The PDK used here is IHP SG13G2 with a modified .lib file: the timing, capacitance and power values were changed, while the .lef, .gds and wire RC files are unchanged. All results below are for the modified .lib, and differ from what the original PDK gives.

--- src/rtl/alu_result_capture.sv ---
// Capture buffer for ALU results: a DEPTH-entry circular FIFO of {Alu_Op,C,O,Z,R}
// with registered 1-cycle read, sticky over/underflow flags and a Z=1 hit counter.
module alu_result_capture #(
    parameter int DEPTH = 8
) (
    input  logic        clk,
    input  logic        reset,
    input  logic        cap_en,
    input  logic [3:0]  Alu_Op,
    input  logic [31:0] R,
    input  logic        C,
    input  logic        O,
    input  logic        Z,
    input  logic        rd_en,
    output logic [38:0] dout,
    output logic        dout_valid,
    output logic [4:0]  count,
    output logic        full,
    output logic        empty,
    output logic        ovf_err,
    output logic        udf_err,
    output logic [7:0]  zero_hits
);
    localparam int AW = $clog2(DEPTH);

    logic [38:0]   mem [DEPTH];
    logic [AW-1:0] wp_q, rp_q;
    logic [4:0]    count_q, count_d;
    logic          full_q, empty_q;
    logic [38:0]   dout_q;
    logic          dv_q;
    logic          ovf_q, udf_q;
    logic [7:0]    zh_q;
    logic          cap_ok, rd_ok;

    // A full buffer still takes a capture when a read frees a slot in the same cycle.
    assign cap_ok = cap_en && (!full_q || rd_en);
    assign rd_ok  = rd_en && !empty_q;

    always_comb begin
        count_d = count_q;
        case ({cap_ok, rd_ok})
            2'b10:   count_d = count_q + 5'd1;
            2'b01:   count_d = count_q - 5'd1;
            default: count_d = count_q;
        endcase
    end

    always_ff @(posedge clk) begin
        if (cap_ok) mem[wp_q] <= {Alu_Op, C, O, Z, R};
    end

    always_ff @(posedge clk or negedge reset) begin
        if (!reset) begin
            wp_q    <= '0;
            rp_q    <= '0;
            count_q <= '0;
            full_q  <= 1'b0;
            empty_q <= 1'b1;
            dout_q  <= '0;
            dv_q    <= 1'b0;
            ovf_q   <= 1'b0;
            udf_q   <= 1'b0;
            zh_q    <= '0;
        end else begin
            count_q <= count_d;
            full_q  <= (count_d == 5'(DEPTH));
            empty_q <= (count_d == 5'd0);
            dv_q    <= rd_ok;
            if (cap_ok) wp_q <= wp_q + 1'b1;
            if (rd_ok) begin
                rp_q   <= rp_q + 1'b1;
                dout_q <= mem[rp_q];
            end
            if (cap_en && full_q && !rd_en) ovf_q <= 1'b1;
            if (rd_en && empty_q)           udf_q <= 1'b1;
            if (cap_ok && Z && zh_q != 8'hFF) zh_q <= zh_q + 8'd1;
        end
    end

    assign dout       = dout_q;
    assign dout_valid = dv_q;
    assign count      = count_q;
    assign full       = full_q;
    assign empty      = empty_q;
    assign ovf_err    = ovf_q;
    assign udf_err    = udf_q;
    assign zero_hits  = zh_q;
endmodule

--- config.mk ---
export PLATFORM = ihp-sg13g2
export DESIGN_NAME = alu_result_capture
export DESIGN_NICKNAME = d
export VERILOG_FILES = /design/src/rtl/alu_result_capture.sv
export SDC_FILE = /design/constraint.sdc
export NUM_CORES = 1
export LEC_CHECK = 0
export ABC_CLOCK_PERIOD_IN_PS = 3200
export BUFFER_PORTS_ARGS = -buffer_cell sg13g2_buf_2
export CORE_MARGIN = 20
export CORE_UTILIZATION = 36
export DETAILED_ROUTE_END_ITERATION = 7
export LIB_FILES = /design/modified/sg13g2_stdcell_typ_1p20V_25C.lib
export PLACE_DENSITY = 0.53
export SETUP_SLACK_MARGIN = 0.4
export SLEW_MARGIN = 20
export SYNTH_ARGS = -nofsm -noshare
export SYNTH_HDL_FRONTEND = slang
export SYNTH_SLANG_ARGS = --single-unit
--- constraint.sdc ---
create_clock -name clk -period 3.2 [get_ports clk]
set_clock_uncertainty 0.05 [all_clocks]
set_input_delay 0.16 -clock clk [delete_from_list [all_inputs] [get_ports clk]]
set_output_delay 0.16 -clock clk [all_outputs]
set_load 0.05 [all_outputs]
--- ihp-sg13g2_excerpts/config.mk ---
# From ihp-sg13g2/config.mk (excerpt)
# A value set with ?= is a default, which the design's own settings replace.
export DONT_USE_CELLS += \
sg13g2_lgcp_1 \
sg13g2_sighold \
sg13g2_slgcp_1 \
sg13g2_dfrbp_2
export MIN_ROUTING_LAYER    ?= Metal2
export MAX_ROUTING_LAYER    ?= Metal5
--- ihp-sg13g2_excerpts/tech.lef ---
# From ihp-sg13g2/lef/sg13g2_tech.lef (excerpt)
LAYER Metal1
  TYPE ROUTING ;
  DIRECTION HORIZONTAL ;
  PITCH 0.42 ;
  WIDTH 0.16 ;
END Metal1
LAYER Metal2
  TYPE ROUTING ;
  DIRECTION VERTICAL ;
  PITCH 0.48 ;
  WIDTH 0.20 ;
END Metal2
LAYER Metal3
  TYPE ROUTING ;
  DIRECTION HORIZONTAL ;
  PITCH 0.42 ;
  WIDTH 0.20 ;
END Metal3
LAYER Metal4
  TYPE ROUTING ;
  DIRECTION VERTICAL ;
  PITCH 0.48 ;
  WIDTH 0.20 ;
END Metal4
LAYER Metal5
  TYPE ROUTING ;
  DIRECTION HORIZONTAL ;
  PITCH 0.42 ;
  WIDTH 0.20 ;
END Metal5
# From ihp-sg13g2/lef/sg13g2_stdcell.lef (excerpt)
SITE CoreSite
  CLASS CORE ;
  SIZE 0.48 BY 3.78 ;
END CoreSite
--- ihp-sg13g2_excerpts/setRC.tcl ---
# From ihp-sg13g2/setRC.tcl (excerpt)
# Resistance in kohm and capacitance in pF, per um of wire. Final timing uses extracted values instead.
set_layer_rc -layer Metal2 -resistance 2.53519E-03 -capacitance 1.69121E-04
set_layer_rc -layer Metal3 -resistance 1.54329E-03 -capacitance 1.82832E-04
set_layer_rc -layer Metal4 -resistance 6.31424E-04 -capacitance 1.66454E-04
set_layer_rc -layer Metal5 -resistance 6.84051E-04 -capacitance 8.57431E-05
set_wire_rc -signal -resistance 2.07259E-03 -capacitance 1.73072E-04
set_wire_rc -clock -resistance 2.48603E-03 -capacitance 1.44812E-04
--- ihp-sg13g2_excerpts/modified/cells.lib ---
/* modified .lib: these are not the original PDK's values */
/* An excerpt, not the whole library; the values are the modified ones that the flow read. It holds,
   for a selection of cell families, the type with the most total area after synthesis of the first
   run. It also covers part of the worst setup path after synthesis of the first run. Some of that
   path's arcs have their delay table, with only the index points near the path's slews and loads.
   Of an arc's conditions, only those that set its delay on the path are kept. Further tables are
   examples, with their first few index points only. Other cells, attributes and tables are omitted.
   */
/* /design/modified/sg13g2_stdcell_typ_1p20V_25C.lib (modified) */
library (sg13g2_stdcell_typ_1p20V_25C) {
  delay_model : table_lookup;
  capacitive_load_unit (1,pf);
  leakage_power_unit : "1pW";
  time_unit : "1ns";
  voltage_unit : "1V";
  nom_voltage : 1.2;
  power_lut_template (POWER_7x7ds1) {
    variable_1 : input_transition_time;
    variable_2 : total_output_net_capacitance;
  }
  lu_table_template (TIMING_DELAY_7x7ds1) {
    variable_1 : input_net_transition;
    variable_2 : total_output_net_capacitance;
  }
  power_lut_template (passive_POWER_7x1ds1) {
    variable_1 : input_transition_time;
  }
  cell (sg13g2_a21oi_1) {
    area : 9.072;
    cell_leakage_power : 159.123;
    pin (Y) {
      direction : "output";
      function : "!((A1*A2)+B1)";
      timing () {
        related_pin : "A1";
        timing_sense : negative_unate;
        timing_type : combinational;
        cell_rise (TIMING_DELAY_7x7ds1) {
          index_1 ("0.0186, 0.0966, 0.174");
          index_2 ("0.001, 0.0234");
          values ( \
            "0.0403428, 0.153685", \
            "0.0624771, 0.181599", \
            "0.0745935, 0.205069" \
          );
        }
      }
    }
    pin (A1) {
      direction : "input";
      capacitance : 0.00337559;
      rise_capacitance : 0.00334423;
      fall_capacitance : 0.00340695;
    }
    pin (A2) {
      direction : "input";
      capacitance : 0.00341543;
      rise_capacitance : 0.00346732;
      fall_capacitance : 0.00336354;
    }
    pin (B1) {
      direction : "input";
      capacitance : 0.00322368;
      rise_capacitance : 0.00330266;
      fall_capacitance : 0.00314472;
    }
  }
  cell (sg13g2_and2_1) {
    area : 9.072;
    cell_leakage_power : 258.707;
    pin (X) {
      direction : "output";
      function : "(A*B)";
      timing () {
        related_pin : "A";
        timing_sense : positive_unate;
        timing_type : combinational;
        cell_rise (TIMING_DELAY_7x7ds1) {
          index_1 ("0.0186, 0.0966");
          index_2 ("0.001, 0.0234");
          values ( \
            "0.0503861, 0.102662", \
            "0.0748503, 0.127866" \
          );
        }
      }
    }
    pin (A) {
      direction : "input";
      capacitance : 0.00249171;
      rise_capacitance : 0.00249348;
      fall_capacitance : 0.00248993;
    }
    pin (B) {
      direction : "input";
      capacitance : 0.0024854;
      rise_capacitance : 0.00253771;
      fall_capacitance : 0.00243309;
    }
  }
  cell (sg13g2_buf_16) {
    area : 45.36;
    pin (X) {
      direction : "output";
      function : "A";
      timing () {
        related_pin : "A";
        timing_sense : positive_unate;
        timing_type : combinational;
        cell_rise (TIMING_DELAY_7x7ds1) {
          index_1 ("0.0186, 0.0966");
          index_2 ("0.001, 0.3744");
          values ( \
            "0.0727605, 0.168925", \
            "0.121693, 0.219409" \
          );
        }
      }
    }
    pin (A) {
      direction : "input";
      capacitance : 0.0167089;
      rise_capacitance : 0.0169891;
      fall_capacitance : 0.0164287;
    }
  }
  cell (sg13g2_buf_8) {
    area : 23.5872;
    cell_leakage_power : 969.766;
    pin (X) {
      direction : "output";
      function : "A";
      internal_power () {
        related_pin : "A";
        rise_power (POWER_7x7ds1) {
          index_1 ("0.0186, 0.0966");
          index_2 ("0.001, 0.1872, 0.312");
          values ( \
            "0.0413347, 0.0460621, 0.0463012", \
            "0.0405205, 0.0437917, 0.0449228" \
          );
        }
      }
    }
    pin (A) {
      direction : "input";
      capacitance : 0.00839446;
      rise_capacitance : 0.00853467;
      fall_capacitance : 0.00825427;
    }
  }
  cell (sg13g2_dfrbpq_1) {
    area : 48.9888;
    cell_leakage_power : 959.77;
    pin (Q) {
      direction : "output";
      function : "IQ";
      timing () {
        related_pin : "CLK";
        timing_sense : non_unate;
        timing_type : rising_edge;
        cell_fall (TIMING_DELAY_7x7ds1) {
          index_1 ("0.0186, 0.0966");
          index_2 ("0.039, 0.0648");
          values ( \
            "0.185236, 0.228653", \
            "0.214018, 0.257413" \
          );
        }
      }
    }
    pin (CLK) {
      direction : "input";
      capacitance : 0.00299125;
      rise_capacitance : 0.0032069;
      fall_capacitance : 0.00273967;
      internal_power () {
        rise_power (passive_POWER_7x1ds1) {
          index_1 ("0.0186, 0.0966, 0.174");
          values ( \
            "0.0150236, 0.0144983, 0.0145342" \
          );
        }
      }
    }
    pin (D) {
      direction : "input";
      capacitance : 0.00153319;
      rise_capacitance : 0.00152229;
      fall_capacitance : 0.0015441;
    }
    pin (RESET_B) {
      direction : "input";
      capacitance : 0.00549359;
      rise_capacitance : 0.00550432;
      fall_capacitance : 0.00548465;
    }
    ff (IQ,IQN) {
      clear : "RESET_B'";
      clocked_on : "CLK";
      next_state : "D";
    }
  }
  cell (sg13g2_inv_1) {
    area : 5.4432;
    cell_leakage_power : 103.955;
    pin (Y) {
      direction : "output";
      function : "!(A)";
      timing () {
        related_pin : "A";
        timing_sense : negative_unate;
        timing_type : combinational;
        cell_rise (TIMING_DELAY_7x7ds1) {
          index_1 ("0.0186, 0.0966");
          index_2 ("0.001, 0.0234, 0.039");
          values ( \
            "0.0191252, 0.0789541, 0.119167", \
            "0.0370451, 0.118462, 0.160278" \
          );
        }
      }
    }
    pin (A) {
      direction : "input";
      capacitance : 0.00349829;
      rise_capacitance : 0.00356142;
      fall_capacitance : 0.00343517;
    }
  }
  cell (sg13g2_mux2_1) {
    area : 18.144;
    cell_leakage_power : 394.142;
    pin (X) {
      direction : "output";
      function : "(!S*A0)+(S*A1)";
      timing () {
        related_pin : "S";
        timing_sense : negative_unate;
        timing_type : combinational;
        when : "(A0 * !A1)";
        cell_fall (TIMING_DELAY_7x7ds1) {
          index_1 ("0.0186, 0.0966, 0.174");
          index_2 ("0.001, 0.0234");
          values ( \
            "0.196822, 0.290651", \
            "0.244229, 0.337956", \
            "0.274438, 0.367997" \
          );
        }
      }
      internal_power () {
        related_pin : "S";
        rise_power (POWER_7x7ds1) {
          index_1 ("0.0186, 0.0966");
          index_2 ("0.001, 0.0234, 0.039");
          values ( \
            "0.00753372, 0.00784962, 0.00787244", \
            "0.00745791, 0.00775779, 0.00780626" \
          );
        }
      }
    }
    pin (A0) {
      direction : "input";
      capacitance : 0.00394838;
      rise_capacitance : 0.00400867;
      fall_capacitance : 0.00388807;
    }
    pin (A1) {
      direction : "input";
      capacitance : 0.00409615;
      rise_capacitance : 0.0041562;
      fall_capacitance : 0.00403609;
    }
    pin (S) {
      direction : "input";
      capacitance : 0.00717144;
      rise_capacitance : 0.00723716;
      fall_capacitance : 0.00710572;
    }
  }
  cell (sg13g2_nand2_1) {
    area : 7.2576;
    cell_leakage_power : 90.9951;
    pin (Y) {
      direction : "output";
      function : "!(A*B)";
    }
    pin (A) {
      direction : "input";
      capacitance : 0.00363627;
      rise_capacitance : 0.00368883;
      fall_capacitance : 0.00358372;
    }
    pin (B) {
      direction : "input";
      capacitance : 0.00375243;
      rise_capacitance : 0.003901;
      fall_capacitance : 0.00360385;
    }
  }
  cell (sg13g2_nand2b_2) {
    area : 14.5152;
    pin (Y) {
      direction : "output";
      function : "!(!A_N*B)";
      timing () {
        related_pin : "B";
        timing_sense : negative_unate;
        timing_type : combinational;
        cell_rise (TIMING_DELAY_7x7ds1) {
          index_1 ("0.0966, 0.174");
          index_2 ("0.001, 0.0468, 0.078");
          values ( \
            "0.0351863, 0.117601, 0.158387", \
            "0.0433409, 0.148151, 0.193834" \
          );
        }
      }
    }
    pin (A_N) {
      direction : "input";
      capacitance : 0.0027716;
      rise_capacitance : 0.00281243;
      fall_capacitance : 0.00273077;
    }
    pin (B) {
      direction : "input";
      capacitance : 0.00707573;
      rise_capacitance : 0.00719256;
      fall_capacitance : 0.0069589;
    }
  }
  cell (sg13g2_nor2_2) {
    area : 10.8864;
    pin (Y) {
      direction : "output";
      function : "!(A+B)";
      timing () {
        related_pin : "B";
        timing_sense : negative_unate;
        timing_type : combinational;
        cell_rise (TIMING_DELAY_7x7ds1) {
          index_1 ("0.0966, 0.174, 0.3294");
          index_2 ("0.001, 0.0234");
          values ( \
            "0.0577751, 0.149231", \
            "0.0696035, 0.181007", \
            "0.0860075, 0.229597" \
          );
        }
      }
    }
    pin (A) {
      direction : "input";
      capacitance : 0.00562922;
      rise_capacitance : 0.00558487;
      fall_capacitance : 0.00567357;
    }
    pin (B) {
      direction : "input";
      capacitance : 0.00543619;
      rise_capacitance : 0.00557859;
      fall_capacitance : 0.00529378;
    }
  }
  cell (sg13g2_nor2b_1) {
    area : 9.072;
    cell_leakage_power : 204.505;
    pin (Y) {
      direction : "output";
      function : "!(A+!B_N)";
    }
    pin (A) {
      direction : "input";
      capacitance : 0.00283578;
      rise_capacitance : 0.00290746;
      fall_capacitance : 0.00276409;
    }
    pin (B_N) {
      direction : "input";
      capacitance : 0.00219795;
      rise_capacitance : 0.00222725;
      fall_capacitance : 0.00216867;
    }
  }
  cell (sg13g2_o21ai_1) {
    area : 9.072;
    cell_leakage_power : 176.03;
    pin (Y) {
      direction : "output";
      function : "!((A1+A2)*B1)";
      timing () {
        related_pin : "A1";
        timing_sense : negative_unate;
        timing_type : combinational;
        cell_rise (TIMING_DELAY_7x7ds1) {
          index_1 ("0.0186, 0.0966");
          index_2 ("0.001, 0.0234, 0.039");
          values ( \
            "0.0775361, 0.259407, 0.383941", \
            "0.110604, 0.296997, 0.42186" \
          );
        }
      }
    }
    pin (A1) {
      direction : "input";
      capacitance : 0.00340527;
      rise_capacitance : 0.00349882;
      fall_capacitance : 0.00331171;
    }
    pin (A2) {
      direction : "input";
      capacitance : 0.00337401;
      rise_capacitance : 0.00356282;
      fall_capacitance : 0.0031852;
    }
    pin (B1) {
      direction : "input";
      capacitance : 0.00324173;
      rise_capacitance : 0.00333262;
      fall_capacitance : 0.00315084;
    }
  }
  cell (sg13g2_or2_1) {
    area : 9.072;
    cell_leakage_power : 211.407;
    pin (X) {
      direction : "output";
      function : "(A+B)";
      timing () {
        related_pin : "A";
        timing_sense : positive_unate;
        timing_type : combinational;
        cell_rise (TIMING_DELAY_7x7ds1) {
          index_1 ("0.0186, 0.0966");
          index_2 ("0.001, 0.0234");
          values ( \
            "0.059185, 0.128458", \
            "0.0982069, 0.168029" \
          );
        }
      }
    }
    pin (A) {
      direction : "input";
      capacitance : 0.00333281;
      rise_capacitance : 0.00332006;
      fall_capacitance : 0.00334556;
    }
    pin (B) {
      direction : "input";
      capacitance : 0.00310111;
      rise_capacitance : 0.0031711;
      fall_capacitance : 0.00303111;
    }
  }
  cell (sg13g2_tiehi) {
    area : 7.2576;
    cell_leakage_power : 103.938;
    pin (L_HI) {
      direction : "output";
      function : "1";
    }
  }
  cell (sg13g2_xnor2_1) {
    area : 14.5152;
    cell_leakage_power : 272.674;
    pin (Y) {
      direction : "output";
      function : "!(A^B)";
      timing () {
        related_pin : "A";
        timing_sense : non_unate;
        timing_type : combinational;
        cell_rise (TIMING_DELAY_7x7ds1) {
          index_1 ("0.0186, 0.0966");
          index_2 ("0.001, 0.0234, 0.039");
          values ( \
            "0.0565719, 0.193872, 0.287401", \
            "0.0852153, 0.227326, 0.321234" \
          );
        }
      }
    }
    pin (A) {
      direction : "input";
      capacitance : 0.00702724;
      rise_capacitance : 0.00706873;
      fall_capacitance : 0.00698575;
    }
    pin (B) {
      direction : "input";
      capacitance : 0.00636039;
      rise_capacitance : 0.00638701;
      fall_capacitance : 0.00633376;
    }
  }
}
(results with the modified .lib)
-- Word-level counts from Yosys, hierarchy flattened
Memories as Yosys holds them, arrays and structs flattened. A register that Yosys moved wholly into a read port is not among the register bits.
Cells that the tools add are included.
W data, S select, Z words.
- register bits: 24
- RAM bits: 312
- input port bits: 43
- output and inout bits: 57
- word-level logic and storage cells: 35
- memories: 1
- add/sub/neg operators: 5
- eq/ne operators: 4
- mux-type cells: 3
- reduce and logical (&&, ||, !) cells: 13
- memory list (name ; words ; width ; read ports ; clocked after Yosys merged registers in ; wr ports ; line ; RTL):
    mem ; 8 ; 39 ; 1 ; 1 ; 1 ; 26 ; logic [38:0] mem [DEPTH];
- operators by type and width (cell ; count):
    $pmux W5 S2 ; 1
    $add A8 B1 Y8 const B ; 1
    $ne A8 B8 Y1 const B ; 1
    $logic_and A1 B1 Y1 ; 7
    $add A3 B1 Y3 const B ; 2
    $add A5 B1 Y5 const B ; 1
    $eq A5 B4 Y1 const B ; 1
    $logic_not A5 Y1 ; 1
    $sub A5 B1 Y5 const B ; 1
    $logic_not A1 Y1 ; 4
    $eq A2 B1 Y1 const B ; 1
    $eq A2 B2 Y1 const B ; 1
    $mux W1 ; 2
    $logic_or A1 B1 Y1 ; 1

-- Logic depth before layout (Yosys ltp)
Gate-level depths: netlist of the first run.
- depth after elaboration: 6
- gate-level depth with buffers: 7
- gate-level depth less buffers: 5

-- Least setup slack after synthesis of the first run
Ideal clock, no wire load.
- kind: flip-flop to flip-flop
- start: register full_q, in the netlist full
- end: memory mem[3][32]
- setup time: 0.098 ns
- data arrival time: 1.126 ns
- required time: 3.052 ns
- slack: 1.926 ns
- stages on the path, launching flop included: 8
- period minus slack after synthesis: 1.274 ns
- cells stage by stage: dfrbpq_1 nand2b_2 nand4_1 nor2_2 buf_8 buf_16 buf_16 mux2_1
- word-level cells in the longest chain between the ends: 5
- RTL lines (element ; line ; RTL):
    start: declaration ; 29 ; logic full_q, empty_q;
    start signal: assignment ; 67 ; full_q <= (count_d == 5'(DEPTH));
    $logic_not A1 Y1 ; 37 ; assign cap_ok = cap_en && (!full_q || rd_en);
    $logic_or A1 B1 Y1 ; 37 ;
    $logic_and A1 B1 Y1 ; 37 ;
    $mux W1 ; 50 ; if (cap_ok) mem[wp_q] <= {Alu_Op, C, O, Z, R};
    $mux W1 (implied by the code) ; 50 ;
    end: declaration ; 26 ;
No other way between the ends.

-- Worst setup path after layout of the first run
- start: input rd_en
- end: memory mem[5][37]
- word-level cells in the longest chain between the ends: 4
- RTL lines (element ; line ; RTL):
    start: declaration ; 14 ; input logic rd_en,
    $logic_or A1 B1 Y1 ; 37 ;
    $logic_and A1 B1 Y1 ; 37 ;
    $mux W1 ; 50 ;
    $mux W1 (implied by the code) ; 50 ;
No other way between the ends.

-- Use of the excerpt's cells after synthesis of the first run
- cells by type (cell type ; count ; area (µm²)):
    dfrbpq_1 ; 375 ; 18370.8
    mux2_1 ; 317 ; 5751.6
    buf_8 ; 33 ; 778.4
    buf_16 ; 11 ; 499.0
    a21oi_1 ; 45 ; 408.2
    o21ai_1 ; 42 ; 381.0
    nor2b_1 ; 41 ; 372.0
    nand2_1 ; 51 ; 370.1
    xnor2_1 ; 9 ; 130.6
    inv_1 ; 7 ; 38.1
    and2_1 ; 4 ; 36.3
    or2_1 ; 2 ; 18.1
    nand2b_2 ; 1 ; 14.5
    nor2_2 ; 1 ; 10.9
    tiehi ; 1 ; 7.3
    types not in the excerpt (22) ; 216 ; 4289.2
    all cells ; 1156 ; 31476.2

-- Cell delays on the worst setup path before layout of the first run
Ideal clock, no wire load.
- kind: flip-flop to flip-flop
- launch clock arrival: 0.0000 ns
- arc by arc (cell type ; timing arc ; transitions ; input transition (ns) ; fanout ; load capacitance (pF) ; arc delay (ns) ; output arrival (ns)):
    dfrbpq_1 ; CLK to Q ; rise to fall ; 0.0000 ; 4 ; 0.0619 ; 0.2169 ; 0.2169
    nand2b_2 ; B to Y ; fall to rise ; 0.1470 ; 4 ; 0.0194 ; 0.0794 ; 0.2963
    nand4_1 ; D to Y ; rise to fall ; 0.0646 ; 2 ; 0.0116 ; 0.1670 ; 0.4633
    nor2_2 ; B to Y ; fall to rise ; 0.1482 ; 1 ; 0.0085 ; 0.1009 ; 0.5642
    buf_8 ; A to X ; rise to rise ; 0.0835 ; 3 ; 0.0341 ; 0.1306 ; 0.6948
    buf_16 ; A to X ; rise to rise ; 0.0430 ; 10 ; 0.0821 ; 0.1091 ; 0.8039
    buf_16 ; A to X ; rise to rise ; 0.0457 ; 10 ; 0.0724 ; 0.1082 ; 0.9121
    mux2_1 ; S to X ; rise to fall ; 0.0428 ; 1 ; 0.0015 ; 0.2138 ; 1.1259
- data arrival time: 1.1259 ns
- required time: 3.0521 ns
- slack: 1.9261 ns

(results with the modified .lib)
==> results of run 1 <==
==> critical path, stage by stage <==
cell and delay [ns]:
dlygate4sd3_1 0.45, buf_2 0.14, nand2b_2 0.13, nand2_2 0.08, nor3_2 0.43, buf_1 0.61
mux2_1 0.38
==> flip-flops by register name, indices dropped and copies added, names as in the netlist <==
name / cells
rp_q: 3
udf_err: 1
wp_q: 3
count: 5
ovf_err: 1
zero_hits: 8
dout: 39
dout_valid: 1
mem: 312
empty: 1
full: 1
==> cells in the final DEF (no fill, tap or decap), types with 6 or more instances in the layout <==
cell	synthesis	routed
tiehi	1	312
nor2b_1	41	41
nand3_1	6	6
nand2_1	51	51
nor3_1	6	6
dfrbpq_1	375	375
inv_1	7	8
a21oi_1	45	45
mux2_1	317	317
nor2_1	10	10
buf_2	16	128
o21ai_1	42	42
mux4_1	78	78
buf_16	11	57
xnor2_1	9	9
buf_1	54	80
==> power groups by stage <==
stage          clock [W]  combinational (W)  sequential (W)
2_1_floorplan          0            0.00408          0.0141
3_3_place_gp           0            0.00522          0.0140
3_5_place_dp           0            0.00527          0.0141
4_1_cts          0.00437            0.00530          0.0140
5_1_grt          0.00453            0.00565          0.0141
6_report         0.00432            0.00519          0.0139
==> repair_timing <==
action	4_1_cts	5_1_grt
hold buffers	2	0
setup buffers	0	0
hold endpoints to repair	2	0
==> path summary, 6_finish.rpt <==
path                                     start              endpoint  slack (ns)  cells past startpoint
min reg2reg                udf_err$_DFFE_PN0P_   udf_err$_DFFE_PN0P_        0.17                      1
max                                      rd_en  mem[5][37]$_DFFE_PP_        1.04                      7
max reg2reg                rp_q[0]$_DFFE_PN0P_  dout[15]$_DFFE_PN0P_        1.27                      6
min in group asynchronous                reset  dout[15]$_DFFE_PN0P_        0.09                      1
min                                     cap_en   wp_q[2]$_DFFE_PN0P_        0.06                      3
max in group asynchronous                reset  dout[29]$_DFFE_PN0P_        2.26                      3
==> kinds of logic (layout without fill, tap and decap cells) <==
kind of cell           Yosys count  count (layout)
buffers and inverters          135             279
AND/OR/NAND/NOR                146             146
flip-flops                     375             375
multiplexers                   395             395
AO/OA/AOI/OAI                   91              91
XOR/XNOR                        13              13
other                            1             312
==> stage by stage <==
| stage | hold WS [ns] | area (µm²) | instances | util [%] |
|---|---|---|---|---|
| after floorplan | 0.184 | 33700 | 1467 | - |
| final | 0.0633 | 36100 | 1611 | 42.1 |
| after global routing | 0.0319 | 36100 | 1611 | 42.1 |
| after detailed placement | 0.164 | 33500 | 1551 | 39.0 |
| after global placement | 0.162 | 33500 | 1551 | 39.0 |
| after CTS | 0.00800 | 36100 | 1611 | 42.1 |
==> area by class of cell <==
type                            instances  area [µm²]
Sequential cell                       375       18400
Timing Repair Buffer                  213        1830
Multi-Input combinational cell        645       11000
Inverter                                8        45.4
Clock inverter                          1        5.44
Clock buffer                           57        2590
Fill cell                            4934       49800
Tie cell                              312        2260
==> routing by layer <==
layer   vias to the layer above  part of all wire (%)  global-route usage (%)
Metal3                       36                    49                    11.4
Metal2                     4259                    50                    14.5
Metal4                        0                  0.66                  0.0151
Metal1                     5114                     -                       -
Metal5                        -                     0                       0
==> impl_metrics.ini, run 1 <==
[detailed_routing]
vias = 9409
wl_per_cell_um = 34.3
wirelength_um = 55200
drcViolationCount = 0
viasPerCell = 5.84
drt_iter0_drc = 341
dr.pass1.iters = 4
wl_metal4_um = 364
ant_nets = 0
wl_metal3_um = 27100
wl_metal2_um = 27800

[worst_setup_path]
critPathLaunchType = input port
crit_fanout = 8
arrival_ns = 2.39
crit_required_ns = 3.43
end_kind = flip-flop
path_class = input port to flip-flop

[clock_tree]
post_cts_resized = 0
cts_tree = built
cts_sinks = 375
clkTransAtPathRegs_ns = 0.04
numCtsBuffers = 56
insertion_delay_ns = 0.38
ctsRootBufferMaster = buf_16
cts.htree.levels = 3
clock_tree.buffer_depth = 3

[synthesis]
synth_xor_xnor_area_share_pct = 0.599
netlist_area_um2 = 31500
synth-compound-area-share_pct = 2.67
synth_top_area_share_pct = 58.4
synth-simple-area-share_pct = 4.12
syn_inst = 1156
synth_common_cells = dfrbpq_1 (375), mux2_1 (317), mux4_1 (78)
synth-main-ff-cell = dfrbpq_1
ys_ff_latch = 375
seq_area_frac_synth_pct = 58.4
syn_area_per_cell_um2 = 27.2
ys_warn_count = 1
synth_mux_area_share_pct = 27.7
synth.top_cells.by_area = dfrbpq_1 (58%), mux2_1 (18%), mux4_1 (9.4%)
synthDistinctLibCells = 37
synth_most_common_cell = dfrbpq_1
yosys.area.top_type = dfrbpq_1
synth_comb_area_leader = multiplexers

[die]
die-width_um = 336
floorplan.die_area_um2 = 113000
nWellTaps = 0
fp.dieH_um = 336
fp-row-count = 77
initial_core_util_pct = 36.6
ios = 100
core_um2 = 85900

[sta]
fmax_mhz = 463
rsz0062_at_grt = false
setup_tns_ns = 0
worst_pin_slew_ns = 0.665
relSlewSlack_pct = 73.5
slew_violations = 0
min_period_ns = 2.16
setup_viol_count_final = 0
fin_crit_sh_pct = 67.5
hold_viol_final = 0
drv_fanout = 0
setup_slack_ns = 1.04

[power_and_ir_drop]
p_sw_share_pct = 20.9
seqPwrFrac_pct = 59.4
peakVddDrop_mv = 8.87
switching_power_w = 0.00490
power_frac_comb_pct = 22.2
power_frac_clock_pct = 18.4
cellLeakagePower_nw = 5970
p_per_area_nw_per_um2 = 648
power.internal_w = 0.0185
power_w = 0.0234

[placed_design]
post-dp-hpwl_um = 40100
finalWeightedCongestion = 0.477
port-buffer-count = 99
place_ws_ns = 1.03

[final_layout]
finalNetCount = 1654
diodes = 0
area_growth_pct = 14.8
drive_gt1_share_pct = 12.2

[global_routing]
grt_max_degree = 9
antenna_found_initial = 0
track_usage_pct = 6.42
grt_first_pass_wirelength_um = 82800
overflow = 0
grt_pass1_vias = 10800

[worst_hold_path]
hp-class = input port to flip-flop

[flow_run]
cap_violations = 0

[run_status]
status = complete, no violations
No activity file was read; power rests on OpenSTA's default activity.
==> run 2, diff against run 1 <==
Settings changed: ABC_CLOCK_PERIOD_IN_PS 3200 to 1900, PLACE_DENSITY 0.53 to 0.55.
Clock period 3.2 ns to 1.9 ns, I/O delays scaled along.
(results with the modified .lib)
==> impl_metrics.ini, run 2 (synthesis gave the netlist of run 1 again) <==
[run_status]
status = complete, no violations

[power_and_ir_drop]
p_per_area_nw_per_um2 = 1060
switching_power_w = 0.00823
seqPwrFrac_pct = 58.8
peakVddDrop_mv = 12.0
power.internal_w = 0.0316
power_frac_comb_pct = 23.0
p_sw_share_pct = 20.7
cellLeakagePower_nw = 5860
power_frac_clock_pct = 18.1

[worst_setup_path]
arrival_ns = 1.64
crit_required_ns = 2.12
path_class = flip-flop to flip-flop
critPathLaunchType = flip-flop
end_kind = flip-flop
worstPathCellList = buf_8, buf_8, buf_4, mux4_1, a21oi_1, o21ai_1
cpMaxStageDelayCell = mux4_1
r2r_slack_ns = 0.48
crit_fanout = 8
crit_top_cell = buf_8
slowest_delay_ns = 0.36

[detailed_routing]
vias = 9718
wirelength_um = 54700
wl_per_cell_um = 32.7
ant_nets = 0
dr.pass1.iters = 4
viasPerCell = 5.81
drcViolationCount = 0
drt_iter0_drc = 360

[clock_tree]
clock_tree.buffer_depth = 3
cts.htree.levels = 3
ctsRootBufferMaster = buf_16
insertion_delay_ns = 0.38
numCtsBuffers = 56
clkTransAtPathRegs_ns = 0.03
cts_tree = built
cts_sinks = 375

[sta]
worst_pin_slew_ns = 0.426
hold_viol_final = 0
fin_crit_sh_pct = 74.7
slew_violations = 0
setup_tns_ns = 0
setup_viol_count_final = 0
min_period_ns = 1.42
drv_fanout = 0
rsz0062_at_grt = true
relSlewSlack_pct = 83.0
fmax_mhz = 705

[final_layout]
largest_reg_flops = 312
drive_gt1_share_pct = 15.0
fin_area_um2 = 37400
layout_commonest_cell = dfrbpq_1
diodes = 0
finalNetCount = 1715
regMostFlops = mem
area_growth_pct = 18.9
layout_common_cells = dfrbpq_1 (375), mux2_1 (317), tiehi (312), buf_2 (136), mux4_1 (78)

[placed_design]
finalWeightedCongestion = 0.476
post-dp-hpwl_um = 40300
port-buffer-count = 99
placed_area_um2 = 34100

[global_routing]
track_usage_pct = 6.34
antenna_found_initial = 0
grt_max_degree = 9
grt_first_pass_wirelength_um = 82400
overflow = 0
grt_pass1_vias = 10900

[worst_hold_path]
hp-class = input port to flip-flop

[die]
core_um2 = 85900
floorplan.die_area_um2 = 113000
nWellTaps = 0
die-width_um = 336
fp-row-count = 77
fp.dieH_um = 336
ios = 100
initial_core_util_pct = 36.6

[flow_run]
cap_violations = 0
[run 2: cell types whose count changed in the layout (fill, tap and decap cells not counted)]
cell / previous run / this run
nand2_1: 51 / 50
buf_8: 1 / 22
dlygate4sd3_1: 2 / 35
nand2_2: 1 / 2
buf_4: 2 / 26
buf_2: 128 / 136
buf_1: 80 / 55
[run 2: power by group through the flow]
stage	Combinational (W)	Sequential (W)	Clock, W
2_1_floorplan	0.00687	0.0238	0
3_3_place_gp	0.00900	0.0236	0
3_5_place_dp	0.00908	0.0237	0
4_1_cts	0.00921	0.0235	0.00733
5_1_grt	0.00992	0.0238	0.00760
6_report	0.00917	0.0234	0.00723
[run 2: area by class of cell]
type / count / area [µm²]
timing repair buffer: 274 / 3100
tie: 312 / 2260
sequential: 375 / 18400
inverter: 8 / 45.4
clock buffer: 57 / 2590
multi-input combinational: 645 / 11100
fill: 4851 / 48500
clock inverter: 1 / 5.44
[run 2: repair_timing]
item | CTS | global route
hold buffers | 34 | 1
pin swaps | 0 | 2
setup endpoints to repair | 14 | 92
gates resized for setup | 7 | 31
setup buffers | 0 | 2
endpoints found under the hold margin | 161 | 1
[run 2: routing by layer]
| metal | track usage [%] | wire [µm] | part of all wire, % | up-vias |
|---|---|---|---|---|
| Metal5 | 0 | 0 | 0 | - |
| Metal4 | 0 | 237 | 0.43 | 0 |
| Metal3 | 11.1 | 26300 | 48 | 39 |
| Metal2 | 14.5 | 28100 | 51 | 4433 |
| Metal1 | - | - | - | 5246 |
[run 2: worst paths after layout]
check                                    startpoint                        to  cells past startpoint
min in group asynchronous                     reset      dout[15]$_DFFE_PN0P_                      1
worst max register to register  rp_q[0]$_DFFE_PN0P_       dout[2]$_DFFE_PN0P_                      6
worst min-delay path                          R[22]      mem[5][22]$_DFFE_PP_                      2
max in group asynchronous                     reset  zero_hits[3]$_DFFE_PN0P_                      3
worst min register to register  udf_err$_DFFE_PN0P_       udf_err$_DFFE_PN0P_                      1
worst max-delay path            rp_q[0]$_DFFE_PN0P_       dout[2]$_DFFE_PN0P_                      6
[run 2: metrics by stage]
step                util [%]  worst slack [ns]  hold slack (ns)  power [W]  cells
finish                  43.6             0.481           0.0460     0.0399   1672
CTS                     43.3             0.361         0.000482     0.0400   1669
global route            43.6             0.376          0.00504     0.0413   1672
floorplan                  -             0.626            0.119     0.0306   1467
detailed placement      39.7             0.315            0.170     0.0327   1577
global placement        39.7             0.318            0.162     0.0326   1577
[run 2: worst max-delay path, delay by kind of cell (launching register included)]
kind	cells	cell delay, ns
AO/OA/AOI/OAI	2	0.16
buffers and inverters	3	0.54
flip-flops	1	0.20
multiplexers	1	0.36
